==> src/rtl/light_ctrl_pkg.sv <==
// Shared definitions for the light controller: LED output mode encodings and a
// helper that sizes counters.
package light_ctrl_pkg;

  typedef enum logic [1:0] {
    MODE_DIRECT = 2'b00,
    MODE_TOGGLE = 2'b01,
    MODE_BLINK  = 2'b10,
    MODE_INVERT = 2'b11
  } mode_e;

  // Bits needed to hold 0..n-1, never less than one bit.
  function automatic int cnt_width(input int n);
    return (n > 1) ? $clog2(n) : 1;
  endfunction

endpackage

==> src/rtl/light_debounce.sv <==
// One switch channel: 2-flop synchronizer, debounce counter, debounced level
// (stb), toggle latch (tgl) and a one-cycle pulse marking each accepted change.
module light_debounce
  import light_ctrl_pkg::*;
#(
  parameter int DEB_CYCLES = 16
) (
  input  logic clk,
  input  logic rst,
  input  logic swt_i,
  output logic stb_o,
  output logic tgl_o,
  output logic upd_o
);

  localparam int CW = $clog2(DEB_CYCLES + 1);

  logic          sync1_q, sync2_q;
  logic [CW-1:0] cnt_q, cnt_d;
  logic          stb_q, stb_d;
  logic          tgl_q, tgl_d;
  logic          upd_q, upd_d;

  // The counter only runs while the synchronized input disagrees with stb;
  // on the DEB_CYCLES-th disagreeing cycle the new level is accepted.
  always_comb begin
    cnt_d = cnt_q;
    stb_d = stb_q;
    tgl_d = tgl_q;
    upd_d = 1'b0;
    if (sync2_q == stb_q) begin
      cnt_d = '0;
    end else if (cnt_q == CW'(DEB_CYCLES - 1)) begin
      cnt_d = '0;
      stb_d = sync2_q;
      upd_d = 1'b1;
      if (sync2_q) begin
        tgl_d = ~tgl_q;
      end
    end else begin
      cnt_d = cnt_q + CW'(1);
    end
  end

  always_ff @(posedge clk) begin
    if (rst) begin
      sync1_q <= 1'b0;
      sync2_q <= 1'b0;
      cnt_q   <= '0;
      stb_q   <= 1'b0;
      tgl_q   <= 1'b0;
      upd_q   <= 1'b0;
    end else begin
      sync1_q <= swt_i;
      sync2_q <= sync1_q;
      cnt_q   <= cnt_d;
      stb_q   <= stb_d;
      tgl_q   <= tgl_d;
      upd_q   <= upd_d;
    end
  end

  assign stb_o = stb_q;
  assign tgl_o = tgl_q;
  assign upd_o = upd_q;

endmodule

==> src/rtl/light_ctrl.sv <==
// Multi-channel switch-to-LED controller: per-channel debouncers, one shared
// blink timebase, and a registered output mux selected by mode.
module light_ctrl
  import light_ctrl_pkg::*;
#(
  parameter int NCH        = 4,
  parameter int DEB_CYCLES = 16,
  parameter int BLINK_DIV  = 8
) (
  input  logic           clk,
  input  logic           rst,
  input  logic [NCH-1:0] swt,
  input  logic [1:0]     mode,
  output logic [NCH-1:0] led,
  output logic [NCH-1:0] chg
);

  localparam int BW = cnt_width(BLINK_DIV);

  logic [NCH-1:0] stb, tgl, upd;
  logic [BW-1:0]  blink_cnt_q, blink_cnt_d;
  logic           phase_q, phase_d;
  logic [NCH-1:0] led_q, led_d;
  logic [NCH-1:0] chg_q;

  for (genvar gi = 0; gi < NCH; gi++) begin : g_ch
    light_debounce #(
      .DEB_CYCLES(DEB_CYCLES)
    ) u_deb (
      .clk  (clk),
      .rst  (rst),
      .swt_i(swt[gi]),
      .stb_o(stb[gi]),
      .tgl_o(tgl[gi]),
      .upd_o(upd[gi])
    );
  end

  always_comb begin
    blink_cnt_d = blink_cnt_q + BW'(1);
    phase_d     = phase_q;
    if (blink_cnt_q == BW'(BLINK_DIV - 1)) begin
      blink_cnt_d = '0;
      phase_d     = ~phase_q;
    end
  end

  // Mode only steers this mux; it never touches debounce or blink state.
  always_comb begin
    led_d = stb;
    case (mode)
      MODE_DIRECT: led_d = stb;
      MODE_TOGGLE: led_d = tgl;
      MODE_BLINK:  led_d = stb & {NCH{phase_q}};
      MODE_INVERT: led_d = ~stb;
      default:     led_d = stb;
    endcase
  end

  always_ff @(posedge clk) begin
    if (rst) begin
      blink_cnt_q <= '0;
      phase_q     <= 1'b0;
      led_q       <= '0;
      chg_q       <= '0;
    end else begin
      blink_cnt_q <= blink_cnt_d;
      phase_q     <= phase_d;
      led_q       <= led_d;
      chg_q       <= upd;
    end
  end

  assign led = led_q;
  assign chg = chg_q;

endmodule

==> config.mk <==
export PLATFORM = asap7
export DESIGN_NAME = light_ctrl
export DESIGN_NICKNAME = d
export VERILOG_FILES = /design/src/rtl/light_ctrl_pkg.sv /design/src/rtl/light_debounce.sv /design/src/rtl/light_ctrl.sv
export SDC_FILE = /design/constraint.sdc
export NUM_CORES = 1
export LEC_CHECK = 0
export ABC_AREA = 1
export ABC_CLOCK_PERIOD_IN_PS = 250
export BUFFER_PORTS_ARGS = -buffer_cell BUFx4_ASAP7_75t_R
export CELL_PAD_IN_SITES_DETAIL_PLACEMENT = 2
export CELL_PAD_IN_SITES_GLOBAL_PLACEMENT = 2
export CORE_UTILIZATION = 41
export CORNER = TC
export DETAILED_ROUTE_END_ITERATION = 12
export PLACE_DENSITY = 0.87
export SLEW_MARGIN = 20
export SYNTH_ARGS = -nofsm -noshare
export SYNTH_HDL_FRONTEND = slang
export SYNTH_SLANG_ARGS = --single-unit
==> constraint.sdc <==
# times in ps, capacitances in fF
create_clock -name clk -period 250 [get_ports clk]
set_clock_uncertainty 15 [all_clocks]
set_input_delay 12.5 -clock clk [delete_from_list [all_inputs] [get_ports clk]]
set_output_delay 12.5 -clock clk [all_outputs]
set_load 2 [all_outputs]
==> asap7_excerpts/config.mk <==
# Excerpt of asap7/config.mk
# A value set with ?= is a default, which the design's own settings replace.
export DONT_USE_CELLS          = *x1p*_ASAP7* *xp*_ASAP7*
export DONT_USE_CELLS          += SDF* ICG*
export IO_PLACER_H             ?= M4
export IO_PLACER_V             ?= M5
export PLACE_DENSITY ?= 0.60
export MIN_ROUTING_LAYER       ?= M2
export MIN_CLK_ROUTING_LAYER   ?= M4
export MAX_ROUTING_LAYER       ?= M7
==> asap7_excerpts/tech.lef <==
# Excerpt of asap7/lef/asap7_tech_1x_201209.lef
LAYER M2
  TYPE ROUTING ;
  DIRECTION HORIZONTAL ;
  WIDTH 0.018 ;
  PITCH 0.045 0.036 ;
END M2
LAYER M3
  TYPE ROUTING ;
  DIRECTION VERTICAL ;
  PITCH 0.036 ;
  WIDTH 0.018 ;
END M3
LAYER M4
  TYPE ROUTING ;
  DIRECTION HORIZONTAL ;
  PITCH 0.048 ;
  WIDTH 0.024 ;
END M4
LAYER M5
  TYPE ROUTING ;
  DIRECTION VERTICAL ;
  PITCH 0.048 ;
  WIDTH 0.024 ;
END M5
LAYER M6
  TYPE ROUTING ;
  DIRECTION HORIZONTAL ;
  PITCH 0.064 ;
  WIDTH 0.032 ;
END M6
LAYER M7
  TYPE ROUTING ;
  DIRECTION VERTICAL ;
  PITCH 0.064 ;
  WIDTH 0.032 ;
  TYPE ROUTING ;
  DIRECTION VERTICAL ;
END M7
# Excerpt of asap7/lef/asap7sc7p5t_28_R_1x_220121a.lef
SITE asap7sc7p5t
  CLASS CORE ;
  SIZE 0.054 BY 0.270 ;
END asap7sc7p5t
==> asap7_excerpts/setRC.tcl <==
# Excerpt of asap7/setRC.tcl
# Resistance in kohm and capacitance in fF, per um of wire. Final timing uses extracted values instead.
set_layer_rc -layer M2 -resistance 4.62311E-02 -capacitance 1.84542E-01
set_layer_rc -layer M3 -resistance 3.63251E-02 -capacitance 1.53955E-01
set_layer_rc -layer M4 -resistance 2.03083E-02 -capacitance 1.89434E-01
set_layer_rc -layer M5 -resistance 1.93005E-02 -capacitance 1.71593E-01
set_layer_rc -layer M6 -resistance 1.18619E-02 -capacitance 1.76146E-01
set_layer_rc -layer M7 -resistance 1.25311E-02 -capacitance 1.47030E-01
set_wire_rc -signal -resistance 3.23151E-02 -capacitance 1.73323E-01
set_wire_rc -clock -resistance 5.13971E-02 -capacitance 1.44549E-01
==> asap7_excerpts/cells.lib <==
/* Excerpt of the cell library that the flow read, with its values unchanged. Cells: for some kinds
   of gate, the type with the most total area after synthesis of run 1. Some cells of the worst
   setup path after layout of run 1 are included. Some of that path's arcs have their delay table,
   with only the index points near the path's slews and loads. All files have the units and
   conditions of the first. Other cells, attributes and tables are omitted. */
/* asap7/lib/NLDM/asap7sc7p5t_INVBUF_RVT_TT_nldm_220122.lib.gz */
library (asap7sc7p5t_INVBUF_RVT_TT_nldm_211120) {
  delay_model : table_lookup;
  capacitive_load_unit (1,ff);
  leakage_power_unit : "1pW";
  time_unit : "1ps";
  voltage_unit : "1V";
  input_threshold_pct_fall : 50;
  input_threshold_pct_rise : 50;
  nom_temperature : 25;
  nom_voltage : 0.7;
  output_threshold_pct_fall : 50;
  output_threshold_pct_rise : 50;
  slew_lower_threshold_pct_fall : 10;
  slew_lower_threshold_pct_rise : 10;
  slew_upper_threshold_pct_fall : 90;
  slew_upper_threshold_pct_rise : 90;
  operating_conditions (PVT_0P7V_25C) {
    process : 1;
    temperature : 25;
    voltage : 0.7;
  }
  cell (INVx1_ASAP7_75t_R) {
    area : 0.04374;
    leakage_power () {
      value : 51.1588;
    }
    pin (Y) {
      direction : output;
      function : "!A";
    }
    pin (A) {
      direction : input;
      capacitance : 0.619928;
    }
  }
}
/* asap7/lib/NLDM/asap7sc7p5t_SEQ_RVT_TT_nldm_220123.lib */
library (asap7sc7p5t_SEQ_RVT_TT_nldm_220123) {
  lu_table_template (delay_template_7x7) {
    variable_1 : input_net_transition;
    variable_2 : total_output_net_capacitance;
  }
  cell (DFFHQNx1_ASAP7_75t_R) {
    area : 0.2916;
    leakage_power () {
      value : 229.737;
    }
    pin (QN) {
      direction : output;
      function : "IQN";
      timing () {
        related_pin : "CLK";
        timing_sense : non_unate;
        timing_type : rising_edge;
        cell_rise (delay_template_7x7) {
          index_1 ("40, 80");
          index_2 ("2.88, 5.76");
          values ( \
            "70.0953, 83.3979", \
            "77.5282, 90.8352" \
          );
        }
      }
    }
    pin (CLK) {
      direction : input;
      capacitance : 0.474736;
    }
    pin (D) {
      direction : input;
      capacitance : 0.558822;
    }
    ff (IQN,IQNN) {
      clocked_on : "CLK";
      next_state : "!D";
    }
  }
}
/* asap7/lib/NLDM/asap7sc7p5t_SIMPLE_RVT_TT_nldm_211120.lib.gz */
library (asap7sc7p5t_SIMPLE_RVT_TT_nldm_211120) {
  lu_table_template (delay_template_7x7_x1) {
    variable_1 : input_net_transition;
    variable_2 : total_output_net_capacitance;
  }
  cell (AND2x2_ASAP7_75t_R) {
    area : 0.08748;
    leakage_power () {
      value : 149.786;
    }
    pin (Y) {
      direction : output;
      function : "(A * B)";
    }
    pin (A) {
      direction : input;
      capacitance : 0.483326;
    }
    pin (B) {
      direction : input;
      capacitance : 0.526322;
    }
  }
  cell (AND3x4_ASAP7_75t_R) {
    area : 0.20412;
    pin (Y) {
      direction : output;
      function : "(A * B * C)";
      timing () {
        related_pin : "A";
        timing_sense : positive_unate;
        timing_type : combinational;
        cell_rise (delay_template_7x7_x1) {
          index_1 ("10, 20, 40");
          index_2 ("2.88, 5.76");
          values ( \
            "26.796, 30.8637", \
            "29.6881, 33.8923", \
            "35.2086, 39.3627" \
          );
        }
      }
    }
    pin (A) {
      direction : input;
      capacitance : 0.994911;
    }
    pin (B) {
      direction : input;
      capacitance : 0.952843;
    }
    pin (C) {
      direction : input;
      capacitance : 0.984791;
    }
  }
  cell (NAND2x2_ASAP7_75t_R) {
    area : 0.1458;
    pin (Y) {
      direction : output;
      function : "(!A) + (!B)";
      timing () {
        related_pin : "A";
        timing_sense : negative_unate;
        timing_type : combinational;
        cell_rise (delay_template_7x7_x1) {
          index_1 ("20, 40");
          index_2 ("1.44, 2.88, 5.76");
          values ( \
            "15.6461, 18.69, 24.5359", \
            "21.1904, 25.2834, 32.0861" \
          );
        }
      }
    }
    pin (A) {
      direction : input;
      capacitance : 1.92205;
    }
    pin (B) {
      direction : input;
      capacitance : 2.03952;
    }
  }
  cell (NAND3x1_ASAP7_75t_R) {
    area : 0.16038;
    leakage_power () {
      value : 116.986;
    }
    pin (Y) {
      direction : output;
      function : "(!A) + (!B) + (!C)";
    }
    pin (A) {
      direction : input;
      capacitance : 1.29358;
    }
    pin (B) {
      direction : input;
      capacitance : 1.26033;
    }
    pin (C) {
      direction : input;
      capacitance : 1.208;
    }
  }
  cell (NOR2x1_ASAP7_75t_R) {
    area : 0.08748;
    leakage_power () {
      value : 82.0628;
    }
    pin (Y) {
      direction : output;
      function : "(!A * !B)";
      timing () {
        related_pin : "B";
        timing_sense : negative_unate;
        timing_type : combinational;
        cell_rise (delay_template_7x7_x1) {
          index_1 ("20, 40");
          index_2 ("0.72, 1.44, 2.88");
          values ( \
            "12.2779, 15.8252, 21.623", \
            "15.6756, 20.4139, 27.8606" \
          );
        }
      }
    }
    pin (A) {
      direction : input;
      capacitance : 1.00136;
    }
    pin (B) {
      direction : input;
      capacitance : 1.01718;
    }
  }
  cell (NOR2x2_ASAP7_75t_R) {
    area : 0.1458;
    pin (Y) {
      direction : output;
      function : "(!A * !B)";
      timing () {
        related_pin : "B";
        timing_sense : negative_unate;
        timing_type : combinational;
        cell_fall (delay_template_7x7_x1) {
          index_1 ("10, 20, 40, 80");
          index_2 ("2.88, 5.76, 11.52");
          values ( \
            "11.6296, 16.5004, 25.9813", \
            "14.945, 20.0166, 29.4381", \
            "19.7415, 26.3428, 36.6075", \
            "26.1443, 35.2838, 48.8873" \
          );
        }
      }
    }
    pin (A) {
      direction : input;
      capacitance : 1.93079;
    }
    pin (B) {
      direction : input;
      capacitance : 2.05083;
    }
  }
}
# Use of the excerpt's cells after synthesis of run 1
[synth_cell_usage]
columns = ["cell_type", "count", "area_um2"]
rows = [
  ["DFFHQNx1", 52, 15.163],
  ["NOR2x1", 29, 2.537],
  ["NOR2x2", 16, 2.333],
  ["INVx1", 39, 1.706],
  ["NAND3x1", 8, 1.283],
  ["AND2x2", 14, 1.225],
  ["NAND2x2", 8, 1.166],
  ["AND3x4", 3, 0.612],
  ["types not in the excerpt (16)", 69, 7.086],
  ["all cells", 238, 33.111],
]

# Slew, load and delay along the final worst setup path of run 1
# Loads are pin plus wire capacitance. Wire resistance can move a delay away from a plain table lookup.
[layout_launch]
path_kind = "reg2reg"
launch_clk_at_ps = 57.7
[layout_path_arcs]
columns = ["cell_type", "pins", "edge_in_out", "input_wire_delay_ps", "in_slew_ps", "fanout", "load_fF", "cell_delay_ps", "t_out_ps"]
rows = [
  ["DFFHQNx1", "CLK->QN", "rise->rise", 0.0, 46.5, 3, 4.13, 76.9, 134.6],
  ["NOR2x2", "B->Y", "rise->fall", 0.4, 49.0, 4, 4.62, 25.4, 160.4],
  ["NAND2x2", "A->Y", "fall->rise", 0.2, 28.6, 2, 2.84, 21.3, 181.8],
  ["NOR2x2", "B->Y", "rise->fall", 0.4, 23.0, 4, 4.35, 18.2, 200.4],
  ["NOR2x1", "B->Y", "fall->rise", 0.2, 24.2, 2, 1.80, 18.3, 218.9],
  ["AND3x4", "A->Y", "rise->rise", 0.1, 23.3, 1, 0.64, 27.3, 246.4],
]
[layout_path_end]
t_arrival_ps = 246.4
required_time_ps = 282.4
slack_ps = 35.9

==> results of run 1 <==
==> worst register-to-register path, delay by kind of cell (launching register included) <==
family           cells  stage delay (ps)
flip-flops           1               77
AND/OR/NAND/NOR      5              112
==> synth_stat cells (all sizes together) <==
| library cell | n |
|---|---|
| OR3 | 4 |
| XOR2 | 5 |
| INV | 44 |
| AOI21 | 9 |
| AND2 | 14 |
| NAND3 | 8 |
| OAI21 | 4 |
| BUF | 3 |
| DFFHQN | 52 |
| OA21 | 1 |
| NOR2 | 45 |
| NAND2 | 20 |
| AO21 | 7 |
| XNOR2 | 4 |
| AND3 | 18 |
==> metal layers <==
layer	vias up	track usage, %
M1	789	-
M6	0	0
M3	22	11.0
M5	0	1.85
M4	11	1.72
M2	945	10.9
M7	-	0
==> cell type report <==
class                           count  area share, %
Multi-Input combinational cell    139           40.6
Sequential cell                    52           39.3
Timing Repair Buffer               37           8.16
Inverter                           44           5.25
Tap cell                           64           4.84
Clock buffer                        7           1.66
Clock inverter                      1          0.189
==> logic make-up (layout without fill, tap and decap cells) <==
family / after synthesis / in the layout
compound gates: 21 / 21
xor+xnor: 9 / 9
simple gates: 109 / 109
flops: 52 / 52
buf+inv: 47 / 89
==> flip-flops by register name, summed over array words and instances (netlist names) <==
name	flops
blink_cnt_q	3
chg	4
g_ch.u_deb.sync2_q	4
phase_q	1
g_ch.u_deb.sync1_q	4
led	4
g_ch.u_deb.tgl_o	4
g_ch.u_deb.cnt_q	20
g_ch.u_deb.upd_o	4
g_ch.u_deb.stb_o	4
==> power by group through the flow <==
stage	Combinational (uW)	Clock, uW	Sequential (uW)
after global placement	24.0	0	262
final	29.5	119	251
after global routing	31.1	130	251
after CTS	29.3	123	251
after detailed placement	24.3	0	262
after floorplan	18.2	0	262
==> stage by stage <==
stage,hold WS (ps),total power [uW]
final,2.14,400
after global routing,0.292,412
after CTS,0.806,403
after detailed placement,29.4,286
after global placement,29.2,286
after floorplan,4.53,280
==> path summary, 6_finish.rpt <==
path                                 end                    from
setup / recovery  g_ch[1].u_deb.cnt_q[2]  g_ch[1].u_deb.cnt_q[0]
hold / removal                    led[3]                 mode[0]
setup reg to reg  g_ch[1].u_deb.cnt_q[2]  g_ch[1].u_deb.cnt_q[0]
hold reg to reg                   chg[1]     g_ch[1].u_deb.upd_o
==> timing repair <==
item | in CTS | in global routing
resized for setup | 0 | 0
hold buffers | 20 | 1
hold endpoints to repair | 28 | 1
setup buffers | 0 | 0
==> qor.yml, run 1 <==
status: "finished clean"
synth_xor_xnor_area_share_pct: 4.58
grt.total_usage_pct: 5.25
yosysTopAreaCell: "DFFHQNx1"
first_global_vias: 1972
fin_nets: 287
firstDrtPassIters: 3
cpPeakStageDelay_ps: 77
die_height_um: 11.0
utilization_pct: 50.1
drv_cap: 0
synthesis.instances: 238
ys_types: 24
drv_slew: 0
initial_core_util_pct: 43.0
cts_tree: "done"
regArea_um2: 15.2
required_ps: 282
fmax_ghz: 4.67
final_cells: 344
worst_pin_slew_ps: 73.5
drtIter0Drc: 32
via_per_inst: 5.14
p_sw_share_pct: 23.7
dp.cells: 315
r2r_setup_slack_ps: 36
port_buffers: 15
cp_max_fo: 4
finalCritPeriodShare_pct: 85.6
r2r_cells: 5
seqPwrFrac_pct: 62.7
fin_ws_ps: 35.9
rsz0062_at_grt: "no"
path_cells: "NOR2x2, NAND2x2, NOR2x2, NOR2x1, AND3x4"
crit_buf_inv: 0
drc: 0
die_w_um: 11.0
slew_headroom_pct: 77.0
yosys.area_share.simple_pct: 35.9
rows: 32
grt_max_degree: 16
crit_family: "simple AND/OR/NAND/NOR gates"
wl_m2_um: 204
syn_nets: 246
end_kind: "flop"
m4_length_um: 14
clock_sinks: 52
ys_seq_area_share_pct: 45.8
cp_slowest_cell: "DFFHQNx1"
fin_crit_ps: 214
cp-start-kind: "flop"
internal-power_uw: 305
synth_comb_area_leader: "simple AND/OR/NAND/NOR gates"
postPlaceCellArea_um2: 36.3
multi_input_area_um2: 15.7
syn2layout_area_growth_pct: 16.6
hold_violations: 0
whs_path_depth: 5
power_density_nw_per_um2: 10400
ir_worst_vdd_mv: 2.92
n_fill_cell: 516
ys_warn_count: 1
syn_area_per_cell_um2: 0.139
tns_ps: 0
die_area_um2: 121
synth-seq-cells: 52
finalSetupViolations: 0
clk_latency_ps: 58
dr_total_vias: 1767
clockBufferDepth: 2
postRouteAntennaNets: 0
synthAdderAreaFrac_pct: 0
coreArea_um2: 77.0
gp_congestion: 0.510
crit_cells: 5
grt_overflow_total: 0
p_sw_uw: 94.6
finalWirelength_um: 464
hold_path.class: "in -> reg"
synth_top_area_share_pct: 45.8
synth_compound_area_share_pct: 6.83
cts.reportedPaths.clkPinSlew_ps: 47
arrival_ps: 246
synth.top_cells.by_area: "DFFHQNx1 (46%), NOR2x1 (7.7%), NOR2x2 (7.0%)"
p_comb_share_pct: 7.4
top_layer: "M5"
dp_slack_ps: 41.5
drive_gt1_share_pct: 35.7
io_pins: 16
n_antenna_cell: 0
leakage_uw: 0.0334
final_cell_mix: "DFFHQNx1 (52), INVx1 (39), NOR2x1 (29)"
final_common_cell: "DFFHQNx1"
power.clock.fraction_pct: 29.9
numCtsBuffers: 5
wl_m3_um: 231
dp_hpwl_um: 344
cts_htree_levels: 2
stdcell_area_um2: 38.6
syn_area_um2: 33.1
wl_per_cell_um: 1.35
grt_pass1_wl_um: 827
crit_type: "reg -> reg"
clk_root_buffer_cell: "BUFx2"
cpMostUsedCell: "NOR2x2"
Note: power is estimated with default switching activity, not from simulation.
==> run 2, diff against run 1 <==
CORE_UTILIZATION = 40   (was 41)
PLACE_DENSITY = 0.86   (was 0.87)
SYNTH_HIERARCHICAL = 1   (was not set)
SYNTH_MINIMUM_KEEP_SIZE = 0   (was not set)
==> run 2 against run 1 <==
Net effect:
- cell area rose by 1.4%
- worst setup slack improved by 6.4 ps
- global-route usage rose by 0.60 points
- sequential share of layout area fell by 0.53 points
- register-to-register slack improved by 6 ps
- critical path depth did not move
- highest routed layer unchanged
==> qor.yml, run 2 <==
numCtsBuffers: 5  # unchanged
finalPower_uw: 400  # +0.12%
fin_nets: 306  # +6.6%
cp-start-kind: "flop"
regMostFlops: "g_ch.u_deb/cnt_q"
syn_area_per_cell_um2: 0.131  # -6.0%
die_area_um2: 125  # +4.0%
via_per_inst: 5.19  # +0.97%
drc: 0  # unchanged
clk_latency_ps: 57  # about the same
wl_m3_um: 284  # +23%
die_height_um: 11.2  # +2.0%
drive_gt1_share_pct: 33.4  # -2.3 points
initial_core_util_pct: 41.7  # -1.4 points
cts_tree: "done"
ys_warn_count: 36  # +35
grt_max_degree: 18  # +2
drv_slew: 0  # unchanged
gp_congestion: 0.496  # -2.9%
wl_m2_um: 209  # +2.5%
whs_ps: 2.08  # -0.0550 ps
syn_nets: 267  # +8.5%
fin_ws_ps: 42.3  # +6.40 ps
ys_types: 21  # -13%
grt_pass1_wl_um: 945  # +14%
yosys-top-cells-count: "INVx1 (61), DFFHQNx1 (52), NOR2x1 (20), AOI21x1 (16), NAND2x1 (16)"
grt_overflow_total: 0  # unchanged
rsz0062_at_grt: "no"
async_flop_share_pct: 0  # unchanged
ys_seq_area_share_pct: 44.8  # -1.0 points
slew_headroom_pct: 66.5  # -11 points
postPlaceCellArea_um2: 36.9  # +1.6%
die_w_um: 11.2  # +2.0%
synth.top_cells.by_area: "DFFHQNx1 (45%), INVx1 (7.9%), NOR2x2 (5.6%)"
ctsResizeCount: 0  # unchanged
postRouteAntennaNets: 0  # unchanged
hold_path.class: "in -> reg"
coreArea_um2: 81.3  # +5.6%
required_ps: 282  # about the same
dp_slack_ps: 40.9  # -0.628 ps
synth.most_common_cell: "INVx1"
stdcell_area_um2: 39.1  # +1.4%
synthesis.instances: 259  # +8.8%
arrival_ps: 240  # -7 ps
n_antenna_cell: 0  # unchanged
yosys_most_used_dff: "DFFHQNx1"
drv_cap: 0  # unchanged
cts.reportedPaths.clkPinSlew_ps: 46  # about the same
final_common_cell: "INVx1"
fmax_ghz: 4.82  # +3.1%
firstDrtPassIters: 2  # -1
m4_length_um: 18  # +29%
clock_sinks: 52  # unchanged
io_pins: 16  # unchanged
largest_reg_flops: 20  # unchanged
dp_hpwl_um: 387  # +12%
dr_total_vias: 1893  # +7.1%
finalWirelength_um: 522  # +13%
power_density_nw_per_um2: 10200  # -1.2%
first_global_vias: 2145  # +8.8%
final_cell_mix: "INVx1 (61), DFFHQNx1 (52), BUFx2 (26)"
cts_htree_levels: 2  # unchanged
top_layer: "M5"
hold_violations: 0  # unchanged
yosysTopAreaCell: "DFFHQNx1"
status: "finished clean"
syn_area_um2: 33.9  # +2.3%
leakage_uw: 0.0337  # +0.92%
finalSetupViolations: 0  # unchanged
synth-seq-cells: 52  # unchanged
fin_crit_ps: 208  # -6.40 ps
clk_root_buffer_cell: "BUFx2"
port_buffers: 15  # unchanged
ir_worst_vdd_mv: 2.93  # +0.48%
wl_per_cell_um: 1.43  # +6.0%
finalCritPeriodShare_pct: 83.1  # -2.6 points
grt.total_usage_pct: 5.85  # +0.60 points
crit_type: "reg -> reg"
syn2layout_area_growth_pct: 15.5
synth_top_area_share_pct: 44.8  # -1.0 points
rows: 33  # +3.1%
worst_pin_slew_ps: 107  # +33.7 ps
cp_max_fo: 4  # unchanged
tns_ps: 0  # unchanged
drtIter0Drc: 45  # +41%
end_kind: "flop"
clockBufferDepth: 2  # unchanged
## run 2: changes by cell type after synthesis, moves of 6 or more
cell     delta
AND3x2      +6
AOI21x1     +7
INVx1      +22
NOR2x1      -9
## run 2: path summary, 6_finish.rpt
check	end	startpoint	cells after the start	slack, ps
setup / recovery	g_ch[1].u_deb/stb_o	g_ch[1].u_deb/cnt_q[0]	5	42
hold / removal	led[2]	mode[1]	6	2
setup reg to reg	g_ch[1].u_deb/stb_o	g_ch[1].u_deb/cnt_q[0]	5	42
hold reg to reg	g_ch[0].u_deb/sync2_q	g_ch[0].u_deb/sync1_q	1	29
## run 2: logic make-up after synthesis
group / after synthesis / synth area share [%]
AOI/OAI and AO/OA: 26 / 8.82
xor gates and xnor gates: 8 / 3.79
buffers and inverters: 69 / 9.86
DFF: 52 / 44.8
and+or+nand+nor: 104 / 32.8
## run 2: area by class of cell
type | count | area [um^2]
inverters | 66 | 2.96
fillers | 544 | 42.2
clock inverters | 1 | 0.0729
well taps | 66 | 1.92
multi-input cells | 138 | 15.4
flip-flops and latches | 52 | 15.2
repair buffers | 35 | 2.99
clock buffers | 7 | 0.642
## run 2: power breakdown
part / leakage [uW] / internal (uW) / switching [uW]
sequential: 0.0115 / 248 / 3.71
combinational: 0.0214 / 13.9 / 15.4
clock: 0.000793 / 42.9 / 76.8
## run 2: per-layer routing
layer,global-route usage (%),up-vias
M1,-,844
M2,11.9,999
M3,13.2,37
M4,1.75,13
M5,1.25,0
M6,0,0
M7,0,-
## run 2: what timing repair did
action / 4_1_cts / 5_1_grt
setup buffers: 0 / 0
hold buffers: 20 / 0
setup endpoints to repair: 0 / 0
endpoints found under the hold margin: 24 / 0
## run 2: critical path, stage by stage, from the launching register on
cell and delay (ps):
DFFHQNx1 76, NOR2x2 25, NAND2x2 21, NOR2x2 17, NAND2x1 14, AND3x2 29
## run 2: through the flow
stage	utilization [%]	std cells
floorplan	-	259
global placement	45.4	337
detailed placement	45.4	337
CTS	48.1	365
global route	48.1	365
finish	48.1	365
